**config.mk**
```make
export PLATFORM = asap7
export DESIGN_NAME = maze_game_core
export DESIGN_NICKNAME = d
export VERILOG_FILES = /design/src/rtl/maze_game_core.sv
export SDC_FILE = /design/constraint.sdc
export NUM_CORES = 1
export LEC_CHECK = 0
export BUFFER_PORTS_ARGS = -buffer_cell BUFx2_ASAP7_75t_R
export CELL_PAD_IN_SITES_DETAIL_PLACEMENT = 0
export CELL_PAD_IN_SITES_GLOBAL_PLACEMENT = 1
export CORE_MARGIN = 0.75
export CORE_UTILIZATION = 38
export CORNER = BC
export CTS_CLUSTER_DIAMETER = 5
export DETAILED_ROUTE_END_ITERATION = 8
export MAX_ROUTING_LAYER = M5
export PLACE_DENSITY_LB_ADDON = 0.1
export SETUP_SLACK_MARGIN = 2.0
export SYNTH_ARGS = -nofsm -noshare
export SYNTH_HDL_FRONTEND = slang
export SYNTH_SLANG_ARGS = --single-unit
```
**constraint.sdc**
```tcl
# times in ps, capacitances in fF
create_clock -name clk -period 769 [get_ports clk]
set_input_delay 192.25 -clock clk [delete_from_list [all_inputs] [get_ports clk]]
set_output_delay 192.25 -clock clk [all_outputs]
set_load 1 [all_outputs]
```
**src/rtl/maze_game_core.sv**
```systemverilog
// rtl/maze_game_core.sv - maze player movement, cell scoring and completion (optional timer: MAZE_TIMER_EN)
module maze_game_core #(
  parameter int GRID_W        = 10,
  parameter int GRID_H        = 15,
  parameter int CELL_BITS     = 5,
  parameter int SPEED         = 4,
  parameter int TICKS_PER_SEC = 50000000,
  parameter int START_SCORE   = 150,
  localparam int XW = $clog2(GRID_W) + CELL_BITS,
  localparam int YW = $clog2(GRID_H) + CELL_BITS
) (
  input  logic                               clk,
  input  logic                               rst,
  input  logic                               enable,
  input  logic [3:0]                         btn,
  input  logic [(GRID_H+1)*GRID_W-1:0]       h_walls,
  input  logic [GRID_H*(GRID_W+1)-1:0]       v_walls,
  input  logic [2*GRID_W*GRID_H-1:0]         food,
  output logic [XW-1:0]                      pos_x,
  output logic [YW-1:0]                      pos_y,
  output logic [1:0]                         direction,
  output logic [15:0]                        score,
  output logic [15:0]                        final_score,
  output logic                               done
);

  localparam int NCELL = GRID_W * GRID_H;
  localparam int CW    = $clog2(SPEED + 1);
  localparam logic [XW-1:0] X_MAX = XW'((GRID_W - 1) << CELL_BITS);
  localparam logic [YW-1:0] Y_MAX = YW'((GRID_H - 1) << CELL_BITS);

  logic [3:0]       btn_q;
  logic [CW-1:0]    step_cnt;
  logic [NCELL-1:0] visited;
  logic             tick;
  logic             aligned;
  int               cx;
  int               cy;
  int               cell_idx;
  logic [3:0]       free;
  logic             vis_bit;
  logic [1:0]       food_code;
  logic [16:0]      score_sum;
  logic [1:0]       new_dir;
  logic             move;
  logic [XW-1:0]    nx;
  logic [YW-1:0]    ny;
  logic [15:0]      final_calc;

  assign tick    = (step_cnt == '0) && enable && !done;
  assign aligned = (pos_x[CELL_BITS-1:0] == '0) && (pos_y[CELL_BITS-1:0] == '0);

  // Decode current cell, the wall around it, its food and visited state
  always_comb begin
    logic [GRID_H*(GRID_W+1)-1:0] v_sh0;
    logic [GRID_H*(GRID_W+1)-1:0] v_sh2;
    logic [(GRID_H+1)*GRID_W-1:0] h_sh1;
    logic [(GRID_H+1)*GRID_W-1:0] h_sh3;
    logic [NCELL-1:0]             vis_sh;
    logic [2*NCELL-1:0]           food_sh;
    cx        = int'(pos_x[XW-1:CELL_BITS]);
    cy        = int'(pos_y[YW-1:CELL_BITS]);
    cell_idx  = cy * GRID_W + cx;
    v_sh0     = v_walls >> (cy * (GRID_W + 1) + cx + 1);
    h_sh1     = h_walls >> ((cy + 1) * GRID_W + cx);
    v_sh2     = v_walls >> (cy * (GRID_W + 1) + cx);
    h_sh3     = h_walls >> (cy * GRID_W + cx);
    free      = {~h_sh3[0], ~v_sh2[0], ~h_sh1[0], ~v_sh0[0]};
    vis_sh    = visited >> cell_idx;
    vis_bit   = vis_sh[0];
    food_sh   = food >> (2 * cell_idx);
    food_code = food_sh[1:0];
    score_sum = {1'b0, score} + (17'd1 << (2 * food_code));
  end

  // Choose heading and next pixel position; lowest free pressed button wins, edges clamp
  always_comb begin
    new_dir = direction;
    move    = 1'b1;
    nx      = pos_x;
    ny      = pos_y;
    if (aligned) begin
      for (int i = 3; i >= 0; i--) begin
        if (btn_q[i] && free[i]) new_dir = 2'(i);
      end
      move = free[new_dir];
    end
    if (move) begin
      case (new_dir)
        2'd0: if (pos_x < X_MAX) nx = pos_x + 1'b1;
        2'd1: if (pos_y < Y_MAX) ny = pos_y + 1'b1;
        2'd2: if (pos_x != '0)   nx = pos_x - 1'b1;
        default: if (pos_y != '0) ny = pos_y - 1'b1;
      endcase
    end
  end

  // Buttons are registered once before any decision uses them
  always_ff @(posedge clk) begin
    if (rst) btn_q <= '0;
    else     btn_q <= btn;
  end

  // Step divider counts down and wraps; held while disabled
  always_ff @(posedge clk) begin
    if (rst)                step_cnt <= CW'(SPEED - 1);
    else if (enable)        step_cnt <= (step_cnt == '0) ? CW'(SPEED - 1) : step_cnt - 1'b1;
  end

  // Player position and heading advance only on step ticks
  always_ff @(posedge clk) begin
    if (rst) begin
      pos_x     <= '0;
      pos_y     <= '0;
      direction <= 2'd2;
    end else if (tick) begin
      pos_x     <= nx;
      pos_y     <= ny;
      direction <= new_dir;
    end
  end

  // First aligned visit of a cell marks it and adds its food value, saturating
  always_ff @(posedge clk) begin
    if (rst) begin
      visited <= '0;
      score   <= 16'(START_SCORE);
    end else if (enable && !done && aligned && !vis_bit) begin
      visited <= visited | ({{(NCELL-1){1'b0}}, 1'b1} << cell_idx);
      score   <= score_sum[16] ? 16'hFFFF : score_sum[15:0];
    end
  end

  // Completion flag is sticky until reset
  always_ff @(posedge clk) begin
    if (rst)             done <= 1'b0;
    else if (&visited)   done <= 1'b1;
  end

`ifdef MAZE_TIMER_EN
  localparam int TW = $clog2(TICKS_PER_SEC + 1);
  logic [TW-1:0] sec_cnt;
  logic [15:0]   seconds;

  // Elapsed-seconds counter over enabled, unfinished cycles
  always_ff @(posedge clk) begin
    if (rst) begin
      sec_cnt <= '0;
      seconds <= '0;
    end else if (enable && !done) begin
      if (sec_cnt == TW'(TICKS_PER_SEC - 1)) begin
        sec_cnt <= '0;
        if (seconds != 16'hFFFF) seconds <= seconds + 1'b1;
      end else begin
        sec_cnt <= sec_cnt + 1'b1;
      end
    end
  end

  assign final_calc = (score > seconds) ? score - seconds : 16'd0;
`else
  assign final_calc = score;
`endif

  // Displayed score tracks until the maze is finished, then holds
  always_ff @(posedge clk) begin
    if (rst)        final_score <= '0;
    else if (!done) final_score <= final_calc;
  end

endmodule

```
; ---- Word-level counts from Yosys, hierarchy flattened
; Index checks and enable logic that the tools add are counted.
[totals]
reg_bits = 210
in_bits = 632
wordCells = 86
[classes]
add_sub_neg = 11
n_mul = 3
magnitude_cmp = 3
n_eq_ne = 5
shift = 8
mux = 17
n_bitwise = 6
reduce_logical = 24
[op_table]
columns = operator, n
row1 = 300-bit by 10-bit >> shifter with 2-bit output, 1
row2 = 165-bit by 32-bit >> shifter with 1-bit output, 1
row3 = 165-bit by 9-bit >> shifter with 1-bit output, 1
row4 = 160-bit by 10-bit >> shifter with 1-bit output, 1
row5 = 160-bit by 9-bit >> shifter with 1-bit output, 1
row6 = 150-bit OR, 1
row7 = 150-bit AND reduction, 1
row8 = "1-bit by 9-bit left shift with 150-bit output, first input constant", 1
row9 = 150-bit by 9-bit >> shifter with 1-bit output, 1
row10 = 9-bit two-way mux, 4
row11 = 9-bit case mux with 2 select lines, 2
row12 = "32-bit by 2-bit adder with 32-bit output, second input constant", 1
row13 = 8-bit by 4-bit adder with 9-bit output, 2
row14 = "9-bit by 1-bit adder with 9-bit output, second input constant", 2
row15 = "9-bit < comparator, second input constant", 2
row16 = 9-bit nonzero test, 2
row17 = "9-bit by 1-bit subtractor with 9-bit output, second input constant", 2
row18 = 16-bit by 17-bit adder with 17-bit output, 1
row19 = "1-bit by 3-bit left shift with 17-bit output, first input constant", 1
row20 = 16-bit two-way mux, 1
row21 = 2-bit two-way mux, 6
row22 = 9-bit by 4-bit adder with 10-bit output, 1
row23 = 1-bit logical AND, 10
row24 = 5-bit zero test, 2
row25 = 19 further kinds, 29

; ---- Logic depth before layout (Yosys ltp)
; Gate-level depths: netlist (run 1).
[logic_depth]
ltp_word = 15
depth_mapped = 31
mapped_depth_nobuf = 23

; ---- Worst setup path before layout (run 1)
; No wires, ideal clock.
[synth_timing]
kind = reg2reg
start = register pos_y[5]
end = register pos_y[8]
t_arrival_ps = 775.9
t_required_ps = 754.0
slack_ps = -22.0
stages_incl_launch_ff = 30
path_buffers = 8
cell_sequence = DFFHQNx1 -> BUFx6f -> BUFx6f -> BUFx2 -> BUFx2 -> BUFx2 -> XNOR2x2 -> XNOR2x2 -> FAx1 -> INVx1 -> FAx1 -> INVx1 -> BUFx2 -> AND3x1 -> OA222x2 -> AO211x2 -> AO22x1 -> AO211x2 -> AND3x1 -> AO22x1 -> BUFx3 -> NAND2x1 -> BUFx6f -> FAx1 -> AND3x1 -> OR2x2 -> AO21x1 -> OA21x2 -> AND5x1 -> AO21x2
[synth_between]
elab_chain_len = 15
elab_cells_between_ends = 44
[synth_rtl]
columns = element, line_no
row1 = start: declaration, 20  ; output logic [YW-1:0] pos_y,
row2 = start signal: assignment, 118  ; pos_y <= ny;
row3 = branches (longest 15 deep; another with 32-bit by 2-bit adder with 32-bit output), -
; Several ways; the timed one is not identified. The select of a mux whose other input is x is not followed.
; A chain may end at the register's enable or synchronous reset.

; ---- Final worst setup path (run 1)
; Same ends and word-level chain as after synthesis.

==> run_results.csv, run 1 <==
group,metric,value,unit
status,status,"complete, no violations",
timing,setup-tns-final,0,ps
clock_tree,cts.sinks,210,
detailed_routing,ant_nets,0,
synthesis,synth-warning-count,1,
clock_tree,clock_tree.root_cell,"BUFx8_ASAP7_75t_R",
clock_tree,resize_count_post_cts,0,
detailed_routing,drt_iter0_drc,1312,
layout,num_antenna_cells,0,
placement,post_dp_hpwl,11700,um
layout,multi_input_area,270,um2
die,start_util,38.2,%
timing,final_hold_vio_count,0,
grt,globalRoute.totalOverflow,0,
detailed_routing,routed_wirelength,15300,um
timing,final_max_slew_viol_count,0,
clock_tree,clk_path_buf_depth,3,
critical_path,r2r-end,"pos_y[8]$_SDFFE_PP0P_",
detailed_routing,wl_per_cell,3.78,um
critical_path,number_of_cells_on_the_worst_reg_to_reg_path,23,
clock_tree,cts.clk_slew.worst_paths,10,ps
timing,finalWorstPathRequiredPeriod,747,ps
layout,fill_cell_count,5225,
critical_path,worst_ep_required_time,835,ps
min_path,whs_path_depth,1,
layout,finish.net_count,4371,
timing,setup_violations,0,
synthesis,synth_area_leaders,"DFFHQNx1_ASAP7_75t_R 17%, AO21x1_ASAP7_75t_R 9.1%, AND2x2_ASAP7_75t_R 9.0%, OA211x2_ASAP7_75t_R 8.1%, BUFx2_ASAP7_75t_R 6.2%",
clock_tree,post-cts-setup-buffer-count,0,
flow_run,cap_violations,0,
placement,port_buffers,684,
timing,max_fclk,1340,MHz
power_and_ir_drop,ir_worst_vdd,2.92,mV
min_path,hold-path-endpoint,"done$_SDFFE_PP0P_",
power_and_ir_drop,post-layout-total-power,1400,uW
critical_path,timing.critical_path.fanout_max,33,
detailed_routing,drc,0,
placement,dp_slack,30.6,ps
clock_tree,cts_made_buffers,30,
synthesis,syn-num-nets,3914,
timing,rsz0062_at_grt,"no",
grt,vias_in_the_first_global_route,32469,
die,chipWidth,32.4,um
synthesis,yosys.cell_types.count,46,
clock_tree,cts_tree,"built",
critical_path,r2r_start,"pos_y[5]$_SDFFE_PP0P_",
die,core,949,um2
timing,timing.clock.skew,11.7,ps
synthesis,share_of_yosys_cell_area_claimed_by_the_top_area_cell_type,16.9,%
timing,final.setup.worst_slack,22.2,ps
synthesis,syn-instance-count,3273,
power_and_ir_drop,leakagePower,0.293,uW
timing,final_cycle_share,97.1,%
grt,grtUsageTotal,21.7,%
synthesis,synth_largest_area_cell,"DFFHQNx1_ASAP7_75t_R",
critical_path,endpoint_kind,"flop",
die,die-area,0.00105,mm2
layout,final_layout_size_suffix_gt1_share,48.9,%
placement,gpl.final_weighted_congestion,0.722,
critical_path,worst_ep_arrival_time,812,ps
die,io_pins,685,
synthesis,syn_avg_cell_area,0.111,um2
clock_tree,clk_latency,79,ps
layout,area_growth,15.2,%
synthesis,synth_area,363,um2
critical_path,critical_path_class,"reg -> reg",
detailed_routing,first_pass_iters,5,
die,core.rowCount,114,
detailed_routing,detailroute.via_count,36909,
synthesis,synth.yosys.seq_area_share,16.9,%
detailed_routing,routed_via_density,9.14,
grt,grt_max_degree,94,
min_path,worst_hold_path_type,"reg -> reg",
synthesis,synth_seq_cells,210,
critical_path,critical_path_start_type,"flop",
timing,tightestPinTransition,307,ps
die,die_h,32.4,um
clock_tree,ctsHtreeMaxLevel,1,
layout,seqCellArea,61.3,um2
power_and_ir_drop,power.density_cell_area,3350,mW/mm2
critical_path,worst-r2r-setup-slack,22,ps
grt,grt_pass1_wl,21300,um
min_path,critical_hold_path_startpoint,"done$_SDFFE_PP0P_",
clock_tree,holdBufCountCts,0,
timing,max-slew-margin-rel,3.92,%
==> metal layers <==
metal  GRT usage, %  wire [um]  up-vias  share of wire (%)
M1                -          -    13085                  -
M2             38.1       5600    20102                 37
M3             32.3       6940     3195                 45
M4             6.61       2010      527                 13
M5             4.38        728        0                4.8
M6                -          0        0                  0
M7                -          0        -                  0
==> critical path, stage by stage, from the launching register on <==
cell	delay [ps]
DFFHQNx2_ASAP7_75t_R	70
BUFx3_ASAP7_75t_R	29
AND2x2_ASAP7_75t_R	17
XNOR2x2_ASAP7_75t_R	27
FAx1_ASAP7_75t_R	53
BUFx3_ASAP7_75t_R	42
OR2x2_ASAP7_75t_R	39
AO21x1_ASAP7_75t_R	22
OA21x2_ASAP7_75t_R	20
OA211x2_ASAP7_75t_R	31
OA33x2_ASAP7_75t_R	30
AO221x1_ASAP7_75t_R	25
OA221x2_ASAP7_75t_R	20
OA33x2_ASAP7_75t_R	30
OA211x2_ASAP7_75t_R	36
AOI21x1_ASAP7_75t_R	34
NAND2x2_ASAP7_75t_R	28
FAx1_ASAP7_75t_R	43
AND3x1_ASAP7_75t_R	32
OR2x2_ASAP7_75t_R	17
AO21x1_ASAP7_75t_R	11
OA21x2_ASAP7_75t_R	19
AND5x1_ASAP7_75t_R	30
AO21x2_ASAP7_75t_R	14
==> where the power goes <==
part / internal [uW] / total, uW / leakage [uW] / switching (uW)
clock: 463 / 705 / 0.0134 / 242
combinational: 153 / 272 / 0.245 / 119
sequential: 418 / 421 / 0.0344 / 3.64
==> kinds of logic (layout without fill, tap and decap cells) <==
logic type                 Yosys count  after routing  synth area share [%]
xor gates and xnor gates            37             37                  1.64
DFF                                210            210                  16.9
buffers and inverters              473            954                  8.68
AOI/OAI and AO/OA                 1270           1270                  40.3
and+or+nand+nor                   1270           1270                  31.8
adders and majority gates           13             13                 0.651
==> through the flow <==
step	util, %	hold WS, ps	area [um2]	instances
floorplan	-	36.3	363	3273
global placement	42.5	36.5	403	3984
detailed placement	42.5	36.8	403	3984
CTS	44.0	37.0	418	4040
global route	44.0	38.0	418	4040
finish	44.0	37.1	418	4040
==> flip-flops by register name, summed over array words and instances (netlist names) <==
register and cells:
btn_q 4, direction 2, done 1, final_score 16, pos_x 9, pos_y 9, score 16, step_cnt 3
visited 150
==> cell type report <==
class | instances | area share [%]
Multi-Input combinational cell | 2590 | 64.6
Sequential cell | 210 | 14.7
Timing Repair Buffer | 764 | 13.8
Clock buffer | 43 | 2.88
Tap cell | 286 | 2.00
Inverter | 134 | 1.43
Clock inverter | 13 | 0.610
==> Yosys cell counts, drive strengths merged <==
cell and instances:
AND2 372, NOR3 6, XOR2 9, OA22 16, OA21 151, FA 9, AO32 28, MAJ 4
NAND3 11, AOI211 9, AND3 138, NOR2 66, DFFHQN 210, OAI22 3, OR3 217, BUF 339
XNOR2 28, OA222 6, AOI22 5, OA33 29, OA211 251, AOI221 8, OA31 5, AO221 75
OA221 2, OAI21 34, AO31 8, AO21 380, OR4 85, OR2 73, NAND2 220, AND4 39
AO33 3, AO22 45, AOI21 164, INV 134, AND5 8, AO222 34, OR5 35, AO211 14
==> worst max path at each step <==
stage,startpoint,endpoint,slack (ps),cells after the start
2_1_floorplan,pos_y[5]$_SDFFE_PP0P_,pos_y[8]$_SDFFE_PP0P_,3,27
3_3_place_gp,pos_y[5]$_SDFFE_PP0P_,pos_y[8]$_SDFFE_PP0P_,39,22
3_5_place_dp,pos_y[5]$_SDFFE_PP0P_,pos_y[8]$_SDFFE_PP0P_,31,22
4_1_cts,pos_y[5]$_SDFFE_PP0P_,pos_y[8]$_SDFFE_PP0P_,32,22
5_1_grt,pos_y[5]$_SDFFE_PP0P_,pos_y[8]$_SDFFE_PP0P_,5,23
6_report,pos_y[5]$_SDFFE_PP0P_,pos_y[8]$_SDFFE_PP0P_,22,23
==> cell usage in the layout, fill, tap and decap left out, drive strengths merged, types with 75 or more instances in the layout <==
master / instances
AO21: 380
BUF: 807
OR4: 85
AO221: 75
AND3: 138
INV: 143
AND2: 372
OA21: 151
OR3: 217
OA211: 251
NAND2: 220
AOI21: 164
DFFHQN: 210
Note: power is estimated with default switching activity, not from simulation.
==> run 2: changes to the inputs <==
--- a/config.mk
+++ b/config.mk
@@ -15,6 +15,7 @@
 export DETAILED_ROUTE_END_ITERATION = 8
 export MAX_ROUTING_LAYER = M5
 export PLACE_DENSITY_LB_ADDON = 0.1
+export RECOVER_POWER = 50
 export SETUP_SLACK_MARGIN = 2.0
 export SYNTH_ARGS = -nofsm -noshare
 export SYNTH_HDL_FRONTEND = slang
==> run 2 against run 1 <==
Against the previous run: die area stayed put; largest power group unchanged; clock-buffer cell count stayed put; wire length hardly changed; flip-flop and latch count stayed put; combinational power hardly changed; the flow now finishes with violations (capacitance limit, slew limit); highest routed layer unchanged; final area hardly changed; sequential power hardly changed; maximum frequency is 0.35% lower; global-route usage stayed put.
==> run_results.csv, run 2 (synthesis results as in run 1) <==
group,metric,value,unit
placement,port_buffers,684,
timing,tightestPinTransition,421,ps
placement,gpl.final_weighted_congestion,0.722,
layout,mostFrequentLayoutCell,"BUFx2_ASAP7_75t_R",
detailed_routing,first_pass_iters,5,
detailed_routing,drt_iter0_drc,1332,
status,status,"finished, violations left",
detailed_routing,drc,0,
power_and_ir_drop,leakagePower,0.292,uW
critical_path,worst_ep_arrival_time,815,ps
critical_path,worst_ep_required_time,834,ps
clock_tree,cts_made_buffers,30,
die,chipWidth,32.4,um
detailed_routing,routed_via_density,9.15,
layout,finish.net_count,4371,
die,die_h,32.4,um
detailed_routing,ant_nets,0,
die,io_pins,685,
clock_tree,clock_tree.root_cell,"BUFx8_ASAP7_75t_R",
die,core.rowCount,114,
layout,num_antenna_cells,0,
clock_tree,clk_path_buf_depth,3,
layout,fill_cell_count,5233,
layout,max_flop_register,"visited",
grt,grt_pass1_wl,21300,um
clock_tree,cts_tree,"built",
die,core,949,um2
grt,grt_max_degree,94,
layout,most_frequent_cells_in_the_layout,"693 x BUFx2_ASAP7_75t_R, 378 x AO21x1_ASAP7_75t_R, 372 x AND2x2_ASAP7_75t_R",
detailed_routing,detailroute.via_count,36959,
timing,final_max_slew_viol_count,85,
grt,grtUsageTotal,21.7,%
clock_tree,cts.clk_slew.worst_paths,10,ps
timing,setup-tns-final,0,ps
detailed_routing,routed_wirelength,15300,um
min_path,worst_hold_path_type,"reg -> reg",
clock_tree,clk_latency,79,ps
detailed_routing,wl_per_cell,3.78,um
layout,largest_register_ffs,150,
layout,final_layout_size_suffix_gt1_share,48.9,%
critical_path,critical_path_class,"reg -> reg",
placement,placed_cells,3984,
critical_path,timing.critical_path.fanout_max,33,
clock_tree,post-cts-setup-buffer-count,0,
clock_tree,resize_count_post_cts,0,
layout,finish.cell_count_without_fillers,4040,
layout,largest_registers,"visited (150), final_score (16), score (16)",
power_and_ir_drop,ir_worst_vdd,2.87,mV
grt,vias_in_the_first_global_route,32469,
status,violated_checks,"capacitance limit, slew limit",
timing,setup_violations,0,
placement,dp_slack,30.6,ps
layout,area_growth,15.2,%
clock_tree,cts.sinks,210,
layout,seqCellArea,61.3,um2
clock_tree,holdBufCountCts,0,
timing,final_cycle_share,97.5,%
layout,multi_input_area,270,um2
timing,timing.clock.skew,11.0,ps
placement,post_dp_hpwl,11700,um
timing,rsz0062_at_grt,"no",
timing,hold_slack,36.6,ps
grt,globalRoute.totalOverflow,0,
timing,final.setup.worst_slack,19.6,ps
critical_path,endpoint_kind,"flop",
timing,max_fclk,1330,MHz
flow_run,cap_violations,1,
timing,max-slew-margin-rel,-31.5,%
timing,finalWorstPathRequiredPeriod,749,ps
critical_path,critical_path_start_type,"flop",
power_and_ir_drop,post-layout-total-power,1400,uW
timing,final_hold_vio_count,0,
die,start_util,38.2,%
die,die-area,0.00105,mm2
power_and_ir_drop,power.density_cell_area,3350,mW/mm2
clock_tree,ctsHtreeMaxLevel,1,
-- run 2: final cells by class --
cell class | count | share of cell area [%]
Clock buffer | 43 | 2.89
Clock inverter | 13 | 0.611
Timing Repair Buffer | 764 | 13.8
Tap cell | 286 | 2.00
Sequential cell | 210 | 14.7
Multi-Input combinational cell | 2590 | 64.7
Inverter | 134 | 1.42
-- run 2: where the power goes --
part | total [uW] | internal [uW] | switching [uW]
combinational | 271 | 153 | 118
sequential | 421 | 418 | 3.64
clock | 705 | 463 | 242
-- run 2: through the flow --
step,util (%),area (um2)
finish,44.0,418
detailed placement,42.5,403
global route,44.0,418
CTS,44.0,418
global placement,42.5,403
floorplan,-,363
-- run 2: worst max-delay path, cell delays in order (launching register included) --
cell and delay (ps):
DFFHQNx2_ASAP7_75t_R 69, BUFx3_ASAP7_75t_R 29, AND2x2_ASAP7_75t_R 17, XNOR2x2_ASAP7_75t_R 27, FAx1_ASAP7_75t_R 54, BUFx3_ASAP7_75t_R 42
OR2x2_ASAP7_75t_R 40, AO21x1_ASAP7_75t_R 22, OA21x2_ASAP7_75t_R 21, OA211x2_ASAP7_75t_R 31, OA33x2_ASAP7_75t_R 30, AO221x1_ASAP7_75t_R 25
OA221x2_ASAP7_75t_R 21, OA33x2_ASAP7_75t_R 29, OA211x2_ASAP7_75t_R 36, AOI21x1_ASAP7_75t_R 34, NAND2x2_ASAP7_75t_R 28, FAx1_ASAP7_75t_R 42
AND3x1_ASAP7_75t_R 32, OR2x2_ASAP7_75t_R 17, AO21x1_ASAP7_75t_R 11, OA21x2_ASAP7_75t_R 19, AND5x1_ASAP7_75t_R 30, AO21x2_ASAP7_75t_R 14
-- run 2: worst paths after layout --
check,from,end,slack [ps],cells after the start
max reg2reg,pos_y[5]$_SDFFE_PP0P_,pos_y[8]$_SDFFE_PP0P_,20,23
max,pos_y[5]$_SDFFE_PP0P_,pos_y[8]$_SDFFE_PP0P_,20,23
min reg2reg,done$_SDFFE_PP0P_,done$_SDFFE_PP0P_,37,1
min,done$_SDFFE_PP0P_,done$_SDFFE_PP0P_,37,1
-- run 2: per-layer routing --
layer,wire [um],track usage (%),share of wire [%],vias to the layer above
M1,-,-,-,13085
M2,5630,38.1,37,20199
M3,6920,32.3,45,3138
M4,1980,6.61,13,537
M5,731,4.38,4.8,0
M6,0,-,0,0
M7,0,-,0,-
==> run 3: changes to the inputs <==
--- a/config.mk
+++ b/config.mk
@@ -16,6 +16,7 @@
 export MAX_ROUTING_LAYER = M5
 export PLACE_DENSITY_LB_ADDON = 0.1
 export RECOVER_POWER = 50
+export REMOVE_ABC_BUFFERS = 1
 export SETUP_SLACK_MARGIN = 2.0
 export SYNTH_ARGS = -nofsm -noshare
 export SYNTH_HDL_FRONTEND = slang
==> run 3 against run 2 <==
Against the previous run: the run still ends with capacitance limit, slew limit unresolved; non-clock buffer count is 2 higher; hold slack gained 1.9 ps; clock power fell by 3.0%; sequential share of layout area barely moved; first-iteration DRC count fell by 24%; highest routed layer unchanged; sequential power hardly changed.
==> run_results.csv, run 3 (synthesis results as in run 1) <==
group,metric,value,unit
status,status,"finished, violations left",
status,violated_checks,"capacitance limit, slew limit",
die,start_util,38.2,%
detailed_routing,routed_wirelength,14500,um
detailed_routing,wl_per_cell,3.58,um
layout,multi_input_area,270,um2
power_and_ir_drop,leakagePower,0.292,uW
critical_path,r2r_start,"pos_x[5]$_SDFFE_PP0P_",
critical_path,endpoint_kind,"flop",
clock_tree,post-cts-setup-buffer-count,0,
clock_tree,cts.sinks,210,
critical_path,worst-r2r-setup-slack,27,ps
timing,tightestPinTransition,551,ps
die,core,949,um2
timing,setup-tns-final,0,ps
grt,vias_in_the_first_global_route,32408,
power_and_ir_drop,power.density_cell_area,3300,mW/mm2
placement,post_dp_hpwl,11000,um
timing,final_max_slew_viol_count,167,
layout,fill_cell_count,5209,
timing,max-slew-margin-rel,-72.1,%
power_and_ir_drop,ir_worst_vdd,2.48,mV
layout,final_layout_size_suffix_gt1_share,48.8,%
layout,max_flop_register,"visited",
die,chipWidth,32.4,um
detailed_routing,ant_nets,0,
clock_tree,cts_tree,"built",
layout,num_antenna_cells,0,
layout,largest_register_ffs,150,
placement,port_buffers,684,
timing,max_fclk,1350,MHz
critical_path,critical_path_start_type,"flop",
timing,setup_violations,0,
layout,stdcell_area,417,um2
timing,final.setup.worst_slack,27.0,ps
placement,dp_slack,42.3,ps
critical_path,worst_ep_required_time,824,ps
clock_tree,holdBufCountCts,0,
clock_tree,clk_path_buf_depth,3,
clock_tree,resize_count_post_cts,0,
layout,area_growth,15.0,%
layout,seqCellArea,61.3,um2
min_path,whs_path_depth,1,
layout,mostFrequentLayoutCell,"BUFx2_ASAP7_75t_R",
timing,final_cycle_share,96.5,%
grt,grtUsageTotal,20.4,%
die,core.rowCount,114,
timing,timing.clock.skew,11.6,ps
min_path,hold-path-endpoint,"visited[146]$_SDFFE_PP0P_",
detailed_routing,dr_wl_m3,6790,um
power_and_ir_drop,post-layout-total-power,1380,uW
critical_path,r2r-end,"visited[75]$_SDFFE_PP0P_",
grt,globalRoute.totalOverflow,0,
detailed_routing,m4_length,1660,um
die,die_h,32.4,um
detailed_routing,first_pass_iters,5,
detailed_routing,detailroute.via_count,36384,
die,die-area,0.00105,mm2
die,io_pins,685,
clock_tree,cts.clk_slew.worst_paths,10,ps
clock_tree,clock_tree.root_cell,"BUFx8_ASAP7_75t_R",
grt,grt_max_degree,108,
flow_run,cap_violations,2,
clock_tree,ctsHtreeMaxLevel,1,
timing,rsz0062_at_grt,"no",
critical_path,critical_path_class,"reg -> reg",
clock_tree,clk_latency,79,ps
placement,dpl_cell_area,403,um2
min_path,critical_hold_path_startpoint,"visited[146]$_SDFFE_PP0P_",
critical_path,number_of_cells_on_the_worst_reg_to_reg_path,14,
critical_path,timing.critical_path.fanout_max,58,
critical_path,worst_ep_arrival_time,797,ps
detailed_routing,detail_route.wirelength.m2,5090,um
clock_tree,cts_made_buffers,30,
min_path,worst_hold_path_type,"reg -> reg",
timing,final_hold_vio_count,0,
critical_path,crit_start,"pos_x[5]$_SDFFE_PP0P_",
placement,gpl.final_weighted_congestion,0.717,
detailed_routing,drt_iter0_drc,1008,
layout,finish.net_count,4373,
layout,most_frequent_cells_in_the_layout,"693 x BUFx2_ASAP7_75t_R, 379 x AO21x1_ASAP7_75t_R, 372 x AND2x2_ASAP7_75t_R",
grt,grt_pass1_wl,20200,um
detailed_routing,drc,0,
timing,finalWorstPathRequiredPeriod,742,ps
detailed_routing,routed_via_density,9.00,
layout,largest_registers,"visited (150), final_score (16), score (16)",
-- run 3: power breakdown --
group / internal (uW) / switching, uW
Combinational: 153 / 117
Sequential: 418 / 3.90
Clock: 445 / 239
Total: 1020 / 360
-- run 3: final cells by class --
cell class              instances  share of cell area (%)
clock buffers                  38                    2.74
flip-flops and latches        210                    14.7
inverters                     134                    1.43
repair buffers                766                    13.8
well taps                     286                    2.00
multi-input cells            2590                    64.7
clock inverters                18                   0.598
-- run 3: per-layer routing --
metal / up-vias / track usage, % / share of wire [%]
M5: 0 / 5.31 / 6.4
M2: 19614 / 34.4 / 35
M3: 3069 / 31.6 / 47
M6: 0 / - / 0
M4: 612 / 5.18 / 11
M7: - / - / 0
M1: 13089 / - / -
-- run 3: how the worst max path moves through the flow --
stage | end | slack, ps | depth (start not counted)
2_1_floorplan | pos_y[8]$_SDFFE_PP0P_ | -1354 | 19
3_3_place_gp | score[12]$_SDFFE_PP0P_ | 52 | 22
3_5_place_dp | score[12]$_SDFFE_PP0P_ | 42 | 22
4_1_cts | score[15]$_SDFFE_PP0P_ | 44 | 22
5_1_grt | visited[72]$_SDFFE_PP0P_ | 12 | 14
6_report | visited[75]$_SDFFE_PP0P_ | 27 | 14
-- run 3: metrics by stage --
step / hold WS, ps / instances / utilization, %
2_1_floorplan: 35.9 / 2934 / -
3_3_place_gp: 37.7 / 3986 / 42.5
3_5_place_dp: 38.1 / 3986 / 42.5
4_1_cts: 38.5 / 4042 / 44.0
5_1_grt: 39.7 / 4042 / 43.9
6_report: 38.5 / 4042 / 43.9
-- run 3: worst max-delay path, stage by stage, from the launching register on --
cell and delay [ps]:
DFFHQNx1_ASAP7_75t_R 65, INVx4_ASAP7_75t_R 29, BUFx2_ASAP7_75t_R 88, NAND2x1_ASAP7_75t_R 116, OA21x2_ASAP7_75t_R 33, OA211x2_ASAP7_75t_R 20, OR3x1_ASAP7_75t_R 13, AND3x1_ASAP7_75t_R 19
AO21x1_ASAP7_75t_R 19, AO21x1_ASAP7_75t_R 24, AND5x1_ASAP7_75t_R 43, NAND2x1_ASAP7_75t_R 45, OR3x1_ASAP7_75t_R 91, OR4x1_ASAP7_75t_R 41, AOI21x1_ASAP7_75t_R 9
